[config.mk]
export PLATFORM = asap7
export DESIGN_NAME = mod2011_chunk_reducer_flat
export DESIGN_NICKNAME = d
export VERILOG_FILES = /design/src/rtl/mod2011_chunk_reducer_if.sv /design/src/rtl/mod2011_chunk_reducer.sv /design/src/flat_wrapper.sv
export SDC_FILE = /design/constraint.sdc
export NUM_CORES = 1
export LEC_CHECK = 0
export BUFFER_PORTS_ARGS = -buffer_cell BUFx3_ASAP7_75t_R
export CAP_MARGIN = 20
export CORE_AREA = 0.8 0.8 28.4 28.6
export CORNER = BC
export CTS_CLUSTER_DIAMETER = 20
export DETAILED_ROUTE_END_ITERATION = 10
export DIE_AREA = 0 0 29.2 29.4
export PLACE_DENSITY = 0.89
export RECOVER_POWER = 50
export SYNTH_ARGS = -nofsm -noshare
export SYNTH_HDL_FRONTEND = slang
export SYNTH_SLANG_ARGS = --single-unit
[constraint.sdc]
# times in ps, capacitances in fF
create_clock -name clk -period 350 [get_ports clk]
set_input_delay 35 -clock clk [delete_from_list [all_inputs] [get_ports clk]]
set_output_delay 35 -clock clk [all_outputs]
set_load 3 [all_outputs]
[src/rtl/mod2011_chunk_reducer_if.sv]
// Operand, result and LUT-bank signals of the mod-2011 chunk reducer.
// master: the reducer itself; slave: operand source, result sink and residue bank.
interface mod2011_chunk_reducer_if #(
  parameter int IN_W    = 500,
  parameter int CHUNK_W = 6,
  parameter int RES_W   = 11,
  parameter int SEL_W   = 7
);
  logic               in_valid;
  logic               in_ready;
  logic [IN_W-1:0]    in_data;
  logic [SEL_W-1:0]   lut_sel;
  logic [CHUNK_W-1:0] lut_x;
  logic [RES_W-1:0]   lut_z;
  logic               out_valid;
  logic               out_ready;
  logic [RES_W-1:0]   out_res;
  logic               busy;
  logic               err;

  modport master (
    input  in_valid, in_data, lut_z, out_ready,
    output in_ready, lut_sel, lut_x, out_valid, out_res, busy, err
  );

  modport slave (
    output in_valid, in_data, lut_z, out_ready,
    input  in_ready, lut_sel, lut_x, out_valid, out_res, busy, err
  );
endinterface

[src/rtl/mod2011_chunk_reducer.sv]
// Reduces a wide unsigned operand modulo MOD, one CHUNK_W-bit chunk per cycle,
// using an external positional-residue bank and a single-subtract modular adder.
module mod2011_chunk_reducer #(
  parameter int IN_W    = 500,
  parameter int CHUNK_W = 6,
  parameter int RES_W   = 11,
  parameter int MOD     = 2011
) (
  input  logic clk,
  input  logic rst_n,
  mod2011_chunk_reducer_if.master bus
);
  localparam int NCHUNK = (IN_W + CHUNK_W - 1) / CHUNK_W;
  localparam int SEL_W  = $clog2(NCHUNK);
  localparam logic [RES_W:0]   MOD_V  = (RES_W+1)'(MOD);
  localparam logic [SEL_W-1:0] K_LAST = SEL_W'(NCHUNK - 1);

  typedef enum logic [1:0] {IDLE, RUN, DONE} state_t;

  state_t             state, state_nx;
  logic [IN_W-1:0]    opr;
  logic [SEL_W-1:0]   k;
  logic [RES_W-1:0]   acc;
  logic               err_q;
  logic [RES_W:0]     sum, sum_red;
  logic               take_in, take_out, last_chunk, z_bad;

  // Modular adder and handshake qualifiers
  always_comb begin
    sum        = {1'b0, acc} + {1'b0, bus.lut_z};
    sum_red    = (sum >= MOD_V) ? (sum - MOD_V) : sum;
    z_bad      = ({1'b0, bus.lut_z} >= MOD_V);
    take_in    = (state == IDLE) && bus.in_valid;
    take_out   = (state == DONE) && bus.out_ready;
    last_chunk = (k == K_LAST);
  end

  // State register
  always_ff @(posedge clk or negedge rst_n) begin
    if (!rst_n) state <= IDLE;
    else        state <= state_nx;
  end

  // Next-state logic
  always_comb begin
    state_nx = state;
    unique case (state)
      IDLE:    if (take_in)    state_nx = RUN;
      RUN:     if (last_chunk) state_nx = DONE;
      DONE:    if (take_out)   state_nx = IDLE;
      default: state_nx = IDLE;
    endcase
  end

  // Datapath: operand shifter, chunk index, accumulator, sticky error.
  // The operand is shifted right one chunk per cycle so the current chunk always
  // sits in the low bits; zero fill supplies the padding of the top chunk.
  always_ff @(posedge clk or negedge rst_n) begin
    if (!rst_n) begin
      opr   <= '0;
      k     <= '0;
      acc   <= '0;
      err_q <= 1'b0;
    end else if (take_in) begin
      opr   <= bus.in_data;
      k     <= '0;
      acc   <= '0;
      err_q <= 1'b0;
    end else if (state == RUN) begin
      opr <= opr >> CHUNK_W;
      k   <= last_chunk ? '0 : k + SEL_W'(1);
      acc <= sum_red[RES_W-1:0];
      if (z_bad) err_q <= 1'b1;
    end
  end

  // Outputs decoded from state; bank drive is zero outside RUN
  always_comb begin
    bus.in_ready  = (state == IDLE);
    bus.busy      = (state != IDLE);
    bus.out_valid = (state == DONE);
    bus.out_res   = (state == DONE) ? acc : '0;
    bus.lut_sel   = (state == RUN) ? k : '0;
    bus.lut_x     = (state == RUN) ? opr[CHUNK_W-1:0] : '0;
    bus.err       = err_q;
  end
endmodule

[src/flat_wrapper.sv]
// flat-port wrapper written by rule: the top's interface ports become plain ports
module mod2011_chunk_reducer_flat 
#(
  parameter int IN_W    = 500,
  parameter int CHUNK_W = 6,
  parameter int RES_W   = 11,
  parameter int MOD     = 2011
)
  (clk, rst_n, bus_in_valid, bus_in_data, bus_lut_z, bus_out_ready, bus_in_ready, bus_lut_sel, bus_lut_x, bus_out_valid, bus_out_res, bus_busy, bus_err);
  mod2011_chunk_reducer_if #(.IN_W(IN_W), .CHUNK_W(CHUNK_W), .RES_W(RES_W), .SEL_W(7)) bus_i ();
  input  logic clk;
  input  logic rst_n;
  input wire logic [$bits(bus_i.in_valid)-1:0] bus_in_valid;
  input wire logic [$bits(bus_i.in_data)-1:0] bus_in_data;
  input wire logic [$bits(bus_i.lut_z)-1:0] bus_lut_z;
  input wire logic [$bits(bus_i.out_ready)-1:0] bus_out_ready;
  output wire logic [$bits(bus_i.in_ready)-1:0] bus_in_ready;
  output wire logic [$bits(bus_i.lut_sel)-1:0] bus_lut_sel;
  output wire logic [$bits(bus_i.lut_x)-1:0] bus_lut_x;
  output wire logic [$bits(bus_i.out_valid)-1:0] bus_out_valid;
  output wire logic [$bits(bus_i.out_res)-1:0] bus_out_res;
  output wire logic [$bits(bus_i.busy)-1:0] bus_busy;
  output wire logic [$bits(bus_i.err)-1:0] bus_err;
  assign bus_i.in_valid = bus_in_valid;
  assign bus_i.in_data = bus_in_data;
  assign bus_i.lut_z = bus_lut_z;
  assign bus_i.out_ready = bus_out_ready;
  assign bus_in_ready = bus_i.in_ready;
  assign bus_lut_sel = bus_i.lut_sel;
  assign bus_lut_x = bus_i.lut_x;
  assign bus_out_valid = bus_i.out_valid;
  assign bus_out_res = bus_i.out_res;
  assign bus_busy = bus_i.busy;
  assign bus_err = bus_i.err;
  mod2011_chunk_reducer #(.IN_W(IN_W), .CHUNK_W(CHUNK_W), .RES_W(RES_W), .MOD(MOD)) u_core (.clk(clk), .rst_n(rst_n), .bus(bus_i));
endmodule
# Word-level counts from Yosys, hierarchy flattened
# Index checks and enable logic that the tools add are counted.
# Widths: inputs -> output; s select.
# classes
n_eq_ne	6
n_reduce_logical	8
add_sub_neg	3
magnitude_cmp	2
mux	18
# ops
operator	count
$mux 500	2
$mux 11	4
$mux 7	4
$add 11x11->12	1
$ge 12x11->1 const B	1
$ge 11x11->1 const B	1
$sub 11x11->11 const B	1
$add 7x1->7 const B	1
$eq 7x7->1 const B	1
$mux 2	3
$mux 6	1
$ne 2x1->1 const B	3
$pmux 2 s3	1
$reduce_bool 2->1	3
$mux 1	3
$reduce_and 3->1	1
$eq 2x1->1 const B	1
$eq 2x2->1 const B	1
$logic_and 1x1->1	2
$logic_not 2->1	1
$reduce_and 2->1	1
# word_totals
regBits	521
elab_cells	42

# Longest topological paths before layout
# Gate-level depths: netlist (run 1).
# logic_depth
depth_word	5
ltp_mapped	14
mapped_depth_nobuf	13

# Least setup slack after synthesis (run 1)
# No wires, ideal clock.
# synth_path
kind	reg-to-reg
start	register u_core.acc[0]
end	register u_core.acc[9]
required_ps	335.2
setup_ps	14.8
stages_incl_launch_ff	15
setup_slack_ps	-8.9
arrival_time_ps	344.0
n_path_buf	1
path_cell_list	DFFASRHQNx1 INVx1 AND2x2 FAx1 INVx1 OA211x2 NOR3x1 XNOR2x2 AO32x1 AND5x1 AO22x2 BUFx6f OA211x2 XOR2x2 AO32x2
# synth_via
elab_chain_len	5
elab_cells_between_ends	6
classes_between	2 x add/sub; 1 x order compare; 3 x mux
# synth_lines
element	line_no	rtl
start: declaration	mod2011_chunk_reducer.sv:23	logic [RES_W-1:0] acc;
start signal: assignment	mod2011_chunk_reducer.sv:72	acc <= sum_red[RES_W-1:0];
$add 11x11->12 (*)	mod2011_chunk_reducer.sv:30	sum = {1'b0, acc} + {1'b0, bus.lut_z};
$sub 11x11->11 or $ge 12x11->1 (tied branches)	mod2011_chunk_reducer.sv:31	sum_red = (sum >= MOD_V) ? (sum - MOD_V) : sum;
$mux 11 (*)	mod2011_chunk_reducer.sv:31	
$mux 11 (*)	mod2011_chunk_reducer.sv:69	end else if (state == RUN) begin
$mux 11 (*)	mod2011_chunk_reducer.sv:64	end else if (take_in) begin
# Mark *: on every way between the ends. The rest lies on a longest branch, timed or not. The select of a mux whose other input is x is not followed.
# A chain may end at the register's enable or synchronous reset.

# Final worst setup path (run 1)
# layout_path
start	register u_core.acc[0]
end	register u_core.acc[0]
# The elaborated chain is that of the path after synthesis.

==> out/metrics.csv, run 1 <==
stage,metric,value,unit
run_status,status,"finished, violations left",
run_status,violations,negative setup slack,
cells_and_area,n_fill_cell,2083,
logic_synthesis,ys_seq_area_frac,0.5052,
timing,tightest_slew,269.0,ps
setup_path,cp_max_fo,6,
setup_path,crit_required,415,ps
die,io-pin-count,543,
cells_and_area,layout-drive-gt1-share,0.5336,
die,fp.dieH,29.40,um
setup_path,start_kind,register,
cells_and_area,final_net_count,5703,
clocking,cts.htree.levels,1,
cells_and_area,layout_common_cells,"BUFx2 (1578), BUFx3 (584), DFFASRHQNx1 (521), TIEHIx1 (521), AO21x1 (514)",
die,core,758.5,um^2
setup_path,cpMostUsedCell,XNOR2x2,
logic_synthesis,synthTopCellsByArea,"DFFASRHQNx1 (51%), OA211x2 (14%), AO21x1 (12%), NAND2x1 (11%), BUFx2 (4.3%)",
timing,slew_headroom,0.1595,
routing,wl_per_cell,2.946,um
clocking,numCtsBuffers,28,
timing,finalCriticalPeriod,364.3,ps
clocking,clk_latency,82,ps
setup_path,path_cells,INVx2 -> AND2x4 -> FAx1 -> INVx1 -> OA211x2 -> NOR3x1 -> XNOR2x2 -> AO32x1 -> AND5x2 -> AO22x2 -> BUFx3 -> XNOR2x2 -> OR3x1 -> OAI21x1,
clocking,cts.sinks,521,
die,rows,102,
timing,max_freq,2745,MHz
timing,final.setup.worst_slack,-14.28,ps
routing,first_pass_iters,5,
global_route,grt_pass1_vias,32860,
setup_path,cp-end-kind,register,
power,power_leakage,0.2942,uW
routing,drc,0,
placed_design,dp.cells,3847,
logic_synthesis,synth_top_area_frac,0.5052,
cells_and_area,diodes,0,
routing,vias,43660,
clocking,clk_path_buf_depth,3,
routing,vias_per_cell,7.993,
timing,finalSetupViolations,9,
run,maxCapViolCount,0,
setup_path,critical_path_class,register to register,
logic_synthesis,synth_cells,2691,
logic_synthesis,yosys.area.top_type,DFFASRHQNx1,
global_route,grt_use_total,0.1618,
logic_synthesis,syn_area_per_cell,0.1453,um^2
setup_path,max_stage_delay,50,ps
cells_and_area,final_common_cell,BUFx2,
routing,drtIter0Drc,1692,
setup_path,cp_num_buf_inv,3,
placed_design,place_congestion,0.5802,
die,die_area,858.5,um^2
timing,skew,10.88,ps
timing,whs,0.8987,ps
logic_synthesis,ys_warn_count,1,
logic_synthesis,synthesis.area,390.9,um^2
logic_synthesis,yosysUniqueCellTypes,43,
clocking,cts.clk_slew.worst_paths,19,ps
die,die_w,29.20,um
placed_design,io_buffers,542,
global_route,grt_overflow_total,0,
power,totalPowerFinal,12530,uW
timing,fin_setup_tns,-80.33,ps
routing,wirelength,16090,um
timing,rsz0062_at_grt,true,
global_route,grt_max_degree,120,
timing,hold_viol,0,
clocking,cts_tree,done,
timing,fin_crit_sh,1.041,
setup_path,critPathTopFamily,compound AO/OA/AOI/OAI gates,
placed_design,dpl_worst_slack,5.944,ps
cells_and_area,syn2layout_area_growth,49.73,%
routing,ant_nets,0,
clocking,cts_root_buf,BUFx8,
placed_design,dp_hpwl,6773,um
global_route,grt_pass1_wl,17880,um
setup_path,cp_slowest_cell,DFFASRHQNx1,
setup_path,cp_data_arrival_time,429,ps
power,power.density,21400,nW/um^2
timing,drv_slew,0,
logic_synthesis,synth_seq_cells,521,
cells_and_area,instances_no_fill,5462,
die,start_util,0.5154,
hold_path,hold_class,input port to register,
power,ir_worst_vdd,9724,uV
[cells in the mapped netlist (all sizes together)]
library cell	number
OR3	7
BUF	232
AOI211	2
AO21	515
OR2	7
AND3	31
DFFASRHQN	521
AO22	6
AND4	7
AO221	5
AO222	1
AOI21	1
INV	284
NOR3	1
AND5	1
AO211	1
NOR2	18
OA222	1
OA21	7
MAJ	1
OAI22	2
TIEHI	1
OA211	475
FA	1
NAND2	480
OR4	1
OA221	1
OA31	1
AND2	15
XOR2	8
OAI21	5
AO32	28
XNOR2	24
[sequential cells by signal, indices dropped and copies added, names as in the netlist]
signal	flops
u_core.acc	11
u_core.bus.err	1
u_core.k	7
u_core.opr	500
u_core.state	2
[cells by family after synthesis]
family / share of synthesized area
other: 0.0001119
and+or+nand+nor: 0.1280
adders and majority gates: 0.0008579
buffers and inverters: 0.07530
AOI/OAI and AO/OA: 0.2772
xor gates and xnor gates: 0.01328
DFF: 0.5052
[layout make-up]
cell class / instances / area [um^2] / share of cell area
tap: 256 / 7.465 / 0.01275
inverter: 284 / 12.47 / 0.02130
timing repair buffer: 2177 / 168.6 / 0.2881
clock inverter: 6 / 0.7873 / 0.001345
multi-input combinational: 1654 / 164.6 / 0.2812
sequential: 521 / 197.5 / 0.3374
tie: 521 / 22.79 / 0.03893
clock buffer: 43 / 11.14 / 0.01903
[per-stage QoR]
step           instance area [um^2]  utilization
6_report                      585.3       0.7717
2_1_floorplan                 413.7            -
3_5_place_dp                  459.5       0.6059
3_3_place_gp                  459.5       0.6059
5_1_grt                       585.3       0.7717
4_1_cts                       528.5       0.6968
[per-layer routing]
metal / vias up / wire length (um) / GRT usage
M7: - / 7 / 0
M3: 7015 / 8315 / 0.3551
M6: 4 / 5 / 0
M2: 21670 / 3557 / 0.3346
M5: 12 / 1399 / 0.05383
M1: 13710 / - / -
M4: 1246 / 2808 / 0.04713
[worst register-to-register path, stage delays in order (launching register included)]
cell         delay [ps]
DFFASRHQNx1          50
INVx2                12
AND2x4               16
FAx1                 24
INVx1                15
OA211x2              34
NOR3x1               15
XNOR2x2              26
AO32x1               29
AND5x2               32
AO22x2               23
BUFx3                18
XNOR2x2              28
OR3x1                23
OAI21x1               8
[final timing paths]
| kind | from | end | slack [ps] | cells after the start |
|---|---|---|---|---|
| setup / recovery | u_core.acc[0] | u_core.acc[0] | -14 | 14 |
| hold / removal | bus_in_data[44] | u_core.opr[44] | 0.9 | 5 |
| setup reg to reg | u_core.acc[0] | u_core.acc[0] | -14 | 14 |
| hold reg to reg | u_core.opr[413] | u_core.opr[413] | 49 | 2 |
| max in group asynchronous | rst_n | u_core.state[1] | 143 | 7 |
| min in group asynchronous | rst_n | u_core.opr[495] | 22 | 5 |
[timing repair]
action / in CTS / in global routing
hold buffers: 782 / 778
hold endpoints to repair: 583 / 288
setup buffers: 0 / 4
setup endpoints to repair: 0 / 13
resized for setup: 0 / 1
[report_power, final]
part | internal, uW | switching, uW | leakage [uW]
Clock | 909 | 856 | 0.0114
Combinational | 3640 | 2530 | 0.221
Sequential | 3810 | 786 | 0.0621
Total | 8360 | 4170 | 0.294
(Power assumes the default switching activity.)
==> run 2, diff against run 1 <==
--- a/config.mk
+++ b/config.mk
@@ -13,7 +13,6 @@
 export DETAILED_ROUTE_END_ITERATION = 10
 export DIE_AREA = 0 0 29.2 29.4
 export PLACE_DENSITY = 0.89
-export RECOVER_POWER = 50
 export SYNTH_ARGS = -nofsm -noshare
 export SYNTH_HDL_FRONTEND = slang
 export SYNTH_SLANG_ARGS = --single-unit
==> out/metrics.csv, run 2 (synthesized netlist as in run 1, its figures left out) <==
stage,metric,value,unit,change
clocking,clk_latency,83,ps,was 82 ps
die,core,758.5,um^2,unchanged
routing,wl_m4,2800,um,was 2808 um
cells_and_area,largest_register_ffs,500,,unchanged
setup_path,cp_data_arrival_time,429,ps,about the same
cells_and_area,largest-register,u_core.opr,,unchanged
run,maxCapViolCount,0,,unchanged
routing,vias,43390,,was 43660
timing,drv_slew,0,,unchanged
cells_and_area,layout_common_cells,"BUFx2 (1564), BUFx3 (592), DFFASRHQNx1 (521), TIEHIx1 (521), AO21x1 (514)",,"was BUFx2 (1578), BUFx3 (584), DFFASRHQNx1 (521), TIEHIx1 (521), AO21x1 (514)"
global_route,grt_use_total,0.1618,,unchanged
run_status,violations,negative setup slack,,unchanged
die,rows,102,,unchanged
timing,finalSetupViolations,8,,was 9
routing,first_pass_iters,5,,unchanged
timing,finalCriticalPeriod,363.9,ps,was 364.3 ps
routing,drc,0,,unchanged
timing,max_freq,2748,MHz,was 2745 MHz
die,fp.dieH,29.40,um,unchanged
routing,m2_length,3541,um,was 3557 um
clocking,cts.clk_slew.worst_paths,19,ps,about the same
die,io-pin-count,543,,unchanged
cells_and_area,n_fill_cell,2070,,was 2083
setup_path,start_kind,register,,unchanged
cells_and_area,layout-drive-gt1-share,0.5336,,unchanged
power,power_leakage,0.2951,uW,was 0.2942 uW
timing,skew,11.34,ps,was 10.88 ps
timing,fin_setup_tns,-75.44,ps,was -80.33 ps
setup_path,cp_max_fo,6,,unchanged
placed_design,io_buffers,542,,unchanged
routing,ant_nets,0,,unchanged
setup_path,crit_required,415,ps,about the same
cells_and_area,fin_util,0.7728,,was 0.7717
cells_and_area,final_net_count,5703,,unchanged
placed_design,place_congestion,0.5802,,unchanged
hold_path,hold_class,input port to register,,unchanged
global_route,grt_max_degree,120,,unchanged
clocking,cts.sinks,521,,unchanged
routing,wl_m3,8358,um,was 8315 um
routing,drtIter0Drc,1847,,was 1692
timing,rsz0062_at_grt,true,,unchanged
die,die_area,858.5,um^2,unchanged
timing,final.setup.worst_slack,-13.86,ps,was -14.28 ps
clocking,numCtsBuffers,28,,unchanged
placed_design,dpl_worst_slack,5.944,ps,unchanged
cells_and_area,top_regs,"u_core.opr (500), u_core.acc (11), u_core.k (7)",,unchanged
setup_path,critical_path_class,register to register,,unchanged
die,start_util,0.5154,,unchanged
routing,vias_per_cell,7.944,,was 7.993
power,power.density,21380,nW/um^2,was 21400 nW/um^2
clocking,clk_path_buf_depth,3,,unchanged
power,ir_worst_vdd,9729,uV,was 9724 uV
timing,hold_viol,0,,unchanged
clocking,cts.htree.levels,1,,unchanged
cells_and_area,final_common_cell,BUFx2,,unchanged
placed_design,dp_hpwl,6773,um,unchanged
global_route,grt_overflow_total,0,,unchanged
clocking,cts_root_buf,BUFx8,,unchanged
clocking,cts_tree,done,,unchanged
global_route,grt_pass1_wl,17880,um,unchanged
routing,wl_per_cell,2.943,um,was 2.946 um
run_status,status,"finished, violations left",,unchanged
die,die_w,29.20,um,unchanged
cells_and_area,diodes,0,,unchanged
timing,slew_headroom,0.2548,,was 0.1595
timing,tightest_slew,238.5,ps,was 269.0 ps
routing,wirelength,16080,um,was 16090 um
timing,whs,1.080,ps,was 0.8987 ps
cells_and_area,syn2layout_area_growth,49.93,%,was 49.73%
setup_path,cp-end-kind,register,,unchanged
global_route,grt_pass1_vias,32860,,unchanged
timing,fin_crit_sh,1.040,,was 1.041
-- run 2: cell count changes in the layout (fill, tap and decap cells not counted) --
cell     delta
BUFx2      -14
BUFx3       +8
BUFx6f      +4
BUFx10      +1
BUFx16f     +1
-- run 2: through the flow --
stage               cells  cell area (um^2)  total power (uW)
CTS                  4678             528.5             11220
global route         5462             586.1             12680
detailed placement   3847             459.5              8838
finish               5462             586.1             12530
global placement     3847             459.5              8761
floorplan            3211             413.7              8196
-- run 2: metal layers --
metal	share of wire	vias to the layer above	global-route usage
M1	-	13710	-
M2	0.22	21610	0.3346
M3	0.52	6851	0.3551
M4	0.17	1201	0.04713
M5	0.084	18	0.05383
M6	0.00068	4	0
M7	0.00044	-	0
-- run 2: path summary, 6_finish.rpt --
| kind | slack [ps] | to | cells past startpoint | from |
|---|---|---|---|---|
| worst max-delay path | -14 | u_core.acc[0] | 14 | u_core.acc[0] |
| worst min-delay path | 1 | u_core.opr[192] | 5 | bus_in_data[192] |
| worst max register to register | -14 | u_core.acc[0] | 14 | u_core.acc[0] |
| worst min register to register | 49 | u_core.opr[413] | 2 | u_core.opr[413] |
| max in group asynchronous | 201 | u_core.state[1] | 7 | rst_n |
| min in group asynchronous | 8 | u_core.opr[495] | 5 | rst_n |
-- run 2: report_power, final --
part           switching [uW]  leakage [uW]  internal [uW]  total [uW]
clock network             855        0.0114            908        1760
registers                 786        0.0621           3810        4600
logic                    2530         0.222           3640        6170
total                    4170         0.295           8360       12500
-- run 2: worst max-delay path, stage by stage, from the launching register on --
cell and delay [ps]:
DFFASRHQNx1 49, INVx2 11, AND2x4 16, FAx1 24, INVx1 15, OA211x2 33
NOR3x1 15, XNOR2x2 26, AO32x1 29, AND5x2 30, AO22x2 23, BUFx3 17
XNOR2x2 27, OR3x1 22, OAI21x1 8
-- run 2: timing repair --
item                                    4_1_cts  5_1_grt
endpoints found under the hold margin       583      288
hold buffers                                782      778
endpoints found under the setup margin        0       13
resized for setup                             0        1
setup buffers                                 0        4
-- run 2: final cells by class --
class / count / area [um^2] / area share
Timing Repair Buffer: 2177 / 169.4 / 0.2890
Tap cell: 256 / 7.465 / 0.01274
Tie cell: 521 / 22.79 / 0.03888
Inverter: 284 / 12.47 / 0.02127
Sequential cell: 521 / 197.5 / 0.3370
Clock inverter: 6 / 0.7873 / 0.001343
Clock buffer: 43 / 11.14 / 0.01901
Multi-Input combinational cell: 1654 / 164.6 / 0.2808
==> run 3, diff against run 2 <==
--- a/config.mk
+++ b/config.mk
@@ -5,7 +5,7 @@
 export SDC_FILE = /design/constraint.sdc
 export NUM_CORES = 1
 export LEC_CHECK = 0
-export BUFFER_PORTS_ARGS = -buffer_cell BUFx3_ASAP7_75t_R
+export BUFFER_PORTS_ARGS = -buffer_cell BUFx2_ASAP7_75t_R
 export CAP_MARGIN = 20
 export CORE_AREA = 0.8 0.8 28.4 28.6
 export CORNER = BC
==> out/metrics.csv, run 3 (synthesized netlist as in run 1, its figures left out) <==
stage,metric,value,unit,change
clocking,clk_latency,79,ps,was 83 ps
setup_path,cp-end-kind,register,,unchanged
routing,drc,0,,unchanged
setup_path,reg2reg_slack,-22,ps,was -14 ps
setup_path,cp_data_arrival_time,436,ps,was 429 ps
timing,max_freq,2688,MHz,was 2748 MHz
die,die_w,29.20,um,unchanged
cells_and_area,largest_register_ffs,500,,unchanged
placed_design,io_buffers,542,,unchanged
cells_and_area,instances_no_fill,5478,,was 5462
power,power_leakage,0.2840,uW,was 0.2951 uW
timing,drv_slew,0,,unchanged
setup_path,crit_required,414,ps,was 415 ps
cells_and_area,largest-register,u_core.opr,,unchanged
run,maxCapViolCount,0,,unchanged
power,power.density,21470,nW/um^2,was 21380 nW/um^2
setup_path,reg2reg_from,u_core.acc[0],,unchanged
setup_path,endpoint,u_core.acc[7],,was u_core.acc[0]
timing,rsz0062_at_grt,true,,unchanged
clocking,cts.sinks,521,,unchanged
clocking,cts.htree.levels,1,,unchanged
die,io-pin-count,543,,unchanged
timing,fin_crit_sh,1.063,,was 1.040
placed_design,dp_hpwl,6589,um,was 6773 um
routing,wl_per_cell,2.873,um,was 2.943 um
clocking,clk_path_buf_depth,3,,unchanged
clocking,cts_tree,done,,unchanged
cells_and_area,top_regs,"u_core.opr (500), u_core.acc (11), u_core.k (7)",,unchanged
timing,whs,0.5863,ps,was 1.080 ps
timing,final.setup.worst_slack,-22.00,ps,was -13.86 ps
clocking,numCtsBuffers,27,,was 28
cells_and_area,diodes,0,,unchanged
clocking,cts_root_buf,BUFx8,,unchanged
setup_path,start_kind,register,,unchanged
routing,first_pass_iters,4,,was 5
run_status,status,"finished, violations left",,unchanged
placed_design,place_congestion,0.5830,,was 0.5802
timing,hold_viol,0,,unchanged
cells_and_area,final_common_cell,BUFx2,,unchanged
timing,skew,10.05,ps,was 11.34 ps
run_status,violations,negative setup slack,,unchanged
setup_path,startpoint,u_core.acc[0],,unchanged
routing,wirelength,15740,um,was 16080 um
die,die_area,858.5,um^2,unchanged
die,core,758.5,um^2,unchanged
routing,vias,43110,,was 43390
timing,slew_headroom,0.2531,,was 0.2548
cells_and_area,layout_common_cells,"BUFx2 (2117), DFFASRHQNx1 (521), TIEHIx1 (521), AO21x1 (514), NAND2x1 (478)",,"was BUFx2 (1564), BUFx3 (592), DFFASRHQNx1 (521), TIEHIx1 (521), AO21x1 (514)"
setup_path,critical_path_class,register to register,,unchanged
timing,tightest_slew,239.0,ps,was 238.5 ps
cells_and_area,final_net_count,5717,,was 5703
global_route,grt_overflow_total,0,,unchanged
setup_path,reg2regPathDepth,14,,unchanged
hold_path,hold_class,input port to register,,unchanged
die,fp.dieH,29.40,um,unchanged
global_route,grt_pass1_wl,17750,um,was 17880 um
power,ir_worst_vdd,8365,uV,was 9729 uV
timing,finalSetupViolations,9,,was 8
cells_and_area,layout-drive-gt1-share,0.5354,,was 0.5336
setup_path,cp_max_fo,5,,was 6
placed_design,dp.cells,3843,,was 3847
die,start_util,0.5154,,unchanged
global_route,grt_pass1_vias,32810,,was 32860
clocking,cts.clk_slew.worst_paths,24,ps,was 19 ps
global_route,grt_use_total,0.1605,,was 0.1618
die,rows,102,,unchanged
setup_path,rr_endpoint,u_core.acc[7],,was u_core.acc[0]
routing,vias_per_cell,7.870,,was 7.944
routing,drtIter0Drc,1607,,was 1847
global_route,grt_max_degree,135,,was 120
routing,ant_nets,0,,unchanged
timing,finalCriticalPeriod,372.0,ps,was 363.9 ps
cells_and_area,syn2layout_area_growth,48.16,%,was 49.93%
run 3: cell count changes in the layout (fill, tap and decap cells not counted), moves of 2 or more:
cell / before / now
BUFx16f: 27 / 24
INVx4: 1 / 6
BUFx12: 4 / 2
BUFx24: 0 / 2
BUFx2: 1564 / 2117
BUFx3: 592 / 51
run 3: worst min path at each step:
stage / startpoint / to / slack, ps / depth (start not counted)
finish: bus_in_data[177] / u_core.opr[177] / 0.6 / 5
global route: bus_in_data[91] / u_core.opr[91] / -2 / 5
CTS: bus_in_data[70] / u_core.opr[70] / -35 / 2
detailed placement: rst_n / u_core.opr[278] / 43 / 1
global placement: bus_out_ready / u_core.state[1] / 45 / 2
floorplan: rst_n / u_core.acc[0] / 18 / 0
run 3: final cells by class:
| cell class | count | area (um^2) |
|---|---|---|
| clock buffers | 36 | 9.812 |
| clock inverters | 14 | 1.516 |
| fillers | 2110 | 179.3 |
| inverters | 284 | 12.47 |
| multi-input cells | 1653 | 164.5 |
| flip-flops and latches | 521 | 197.5 |
| well taps | 256 | 7.465 |
| tie cells | 521 | 22.79 |
| repair buffers | 2193 | 163.1 |
run 3: critical path: stages, from the launching register on:
cell	delay, ps
DFFASRHQNx1	50
INVx2	14
AND2x4	17
FAx1	23
INVx1	18
OA211x2	37
NOR3x1	14
XNOR2x2	25
AO32x2	27
AND5x2	28
AO22x2	23
BUFx3	15
AND3x1	20
XOR2x2	26
AO21x1	15
run 3: routing by layer:
metal | share of wire | vias to the layer above | wire length [um] | GRT usage
M4 | 0.18 | 1163 | 2788 | 0.04699
M1 | - | 13740 | - | -
M3 | 0.52 | 6825 | 8139 | 0.3471
M6 | 0.00025 | 6 | 4 | 0
M5 | 0.083 | 10 | 1307 | 0.05851
M2 | 0.22 | 21370 | 3478 | 0.3329
M7 | 0.0012 | - | 19 | 0
run 3: stage by stage:
stage                     total power, uW  utilization  area (um^2)  setup TNS (ps)  setup WS, ps
after global placement               8705       0.5959        452.0               0         7.194
after floorplan                      8196            -        413.7          -1.554        -1.554
after global routing                12600       0.7636        579.2          -184.2        -25.74
after detailed placement             8781       0.5959        452.0               0         2.632
final                               12430       0.7636        579.2          -147.6        -22.00
after CTS                           11080       0.6861        520.4         -0.4500       -0.4500
run 3: where the power goes:
part	total [uW]	internal, uW	switching, uW
registers	4590	3810	777
clock network	1690	821	868
logic	6160	3620	2540
total	12400	8250	4190
run 3: what timing repair did:
action                                  4_1_cts  5_1_grt
cloned                                        0        0
endpoints found under the setup margin       10        8
hold buffers                                780      795
pin swaps                                     2        9
gates resized for setup                       0        2
setup buffers                                 3        7
endpoints found under the hold margin       592      301
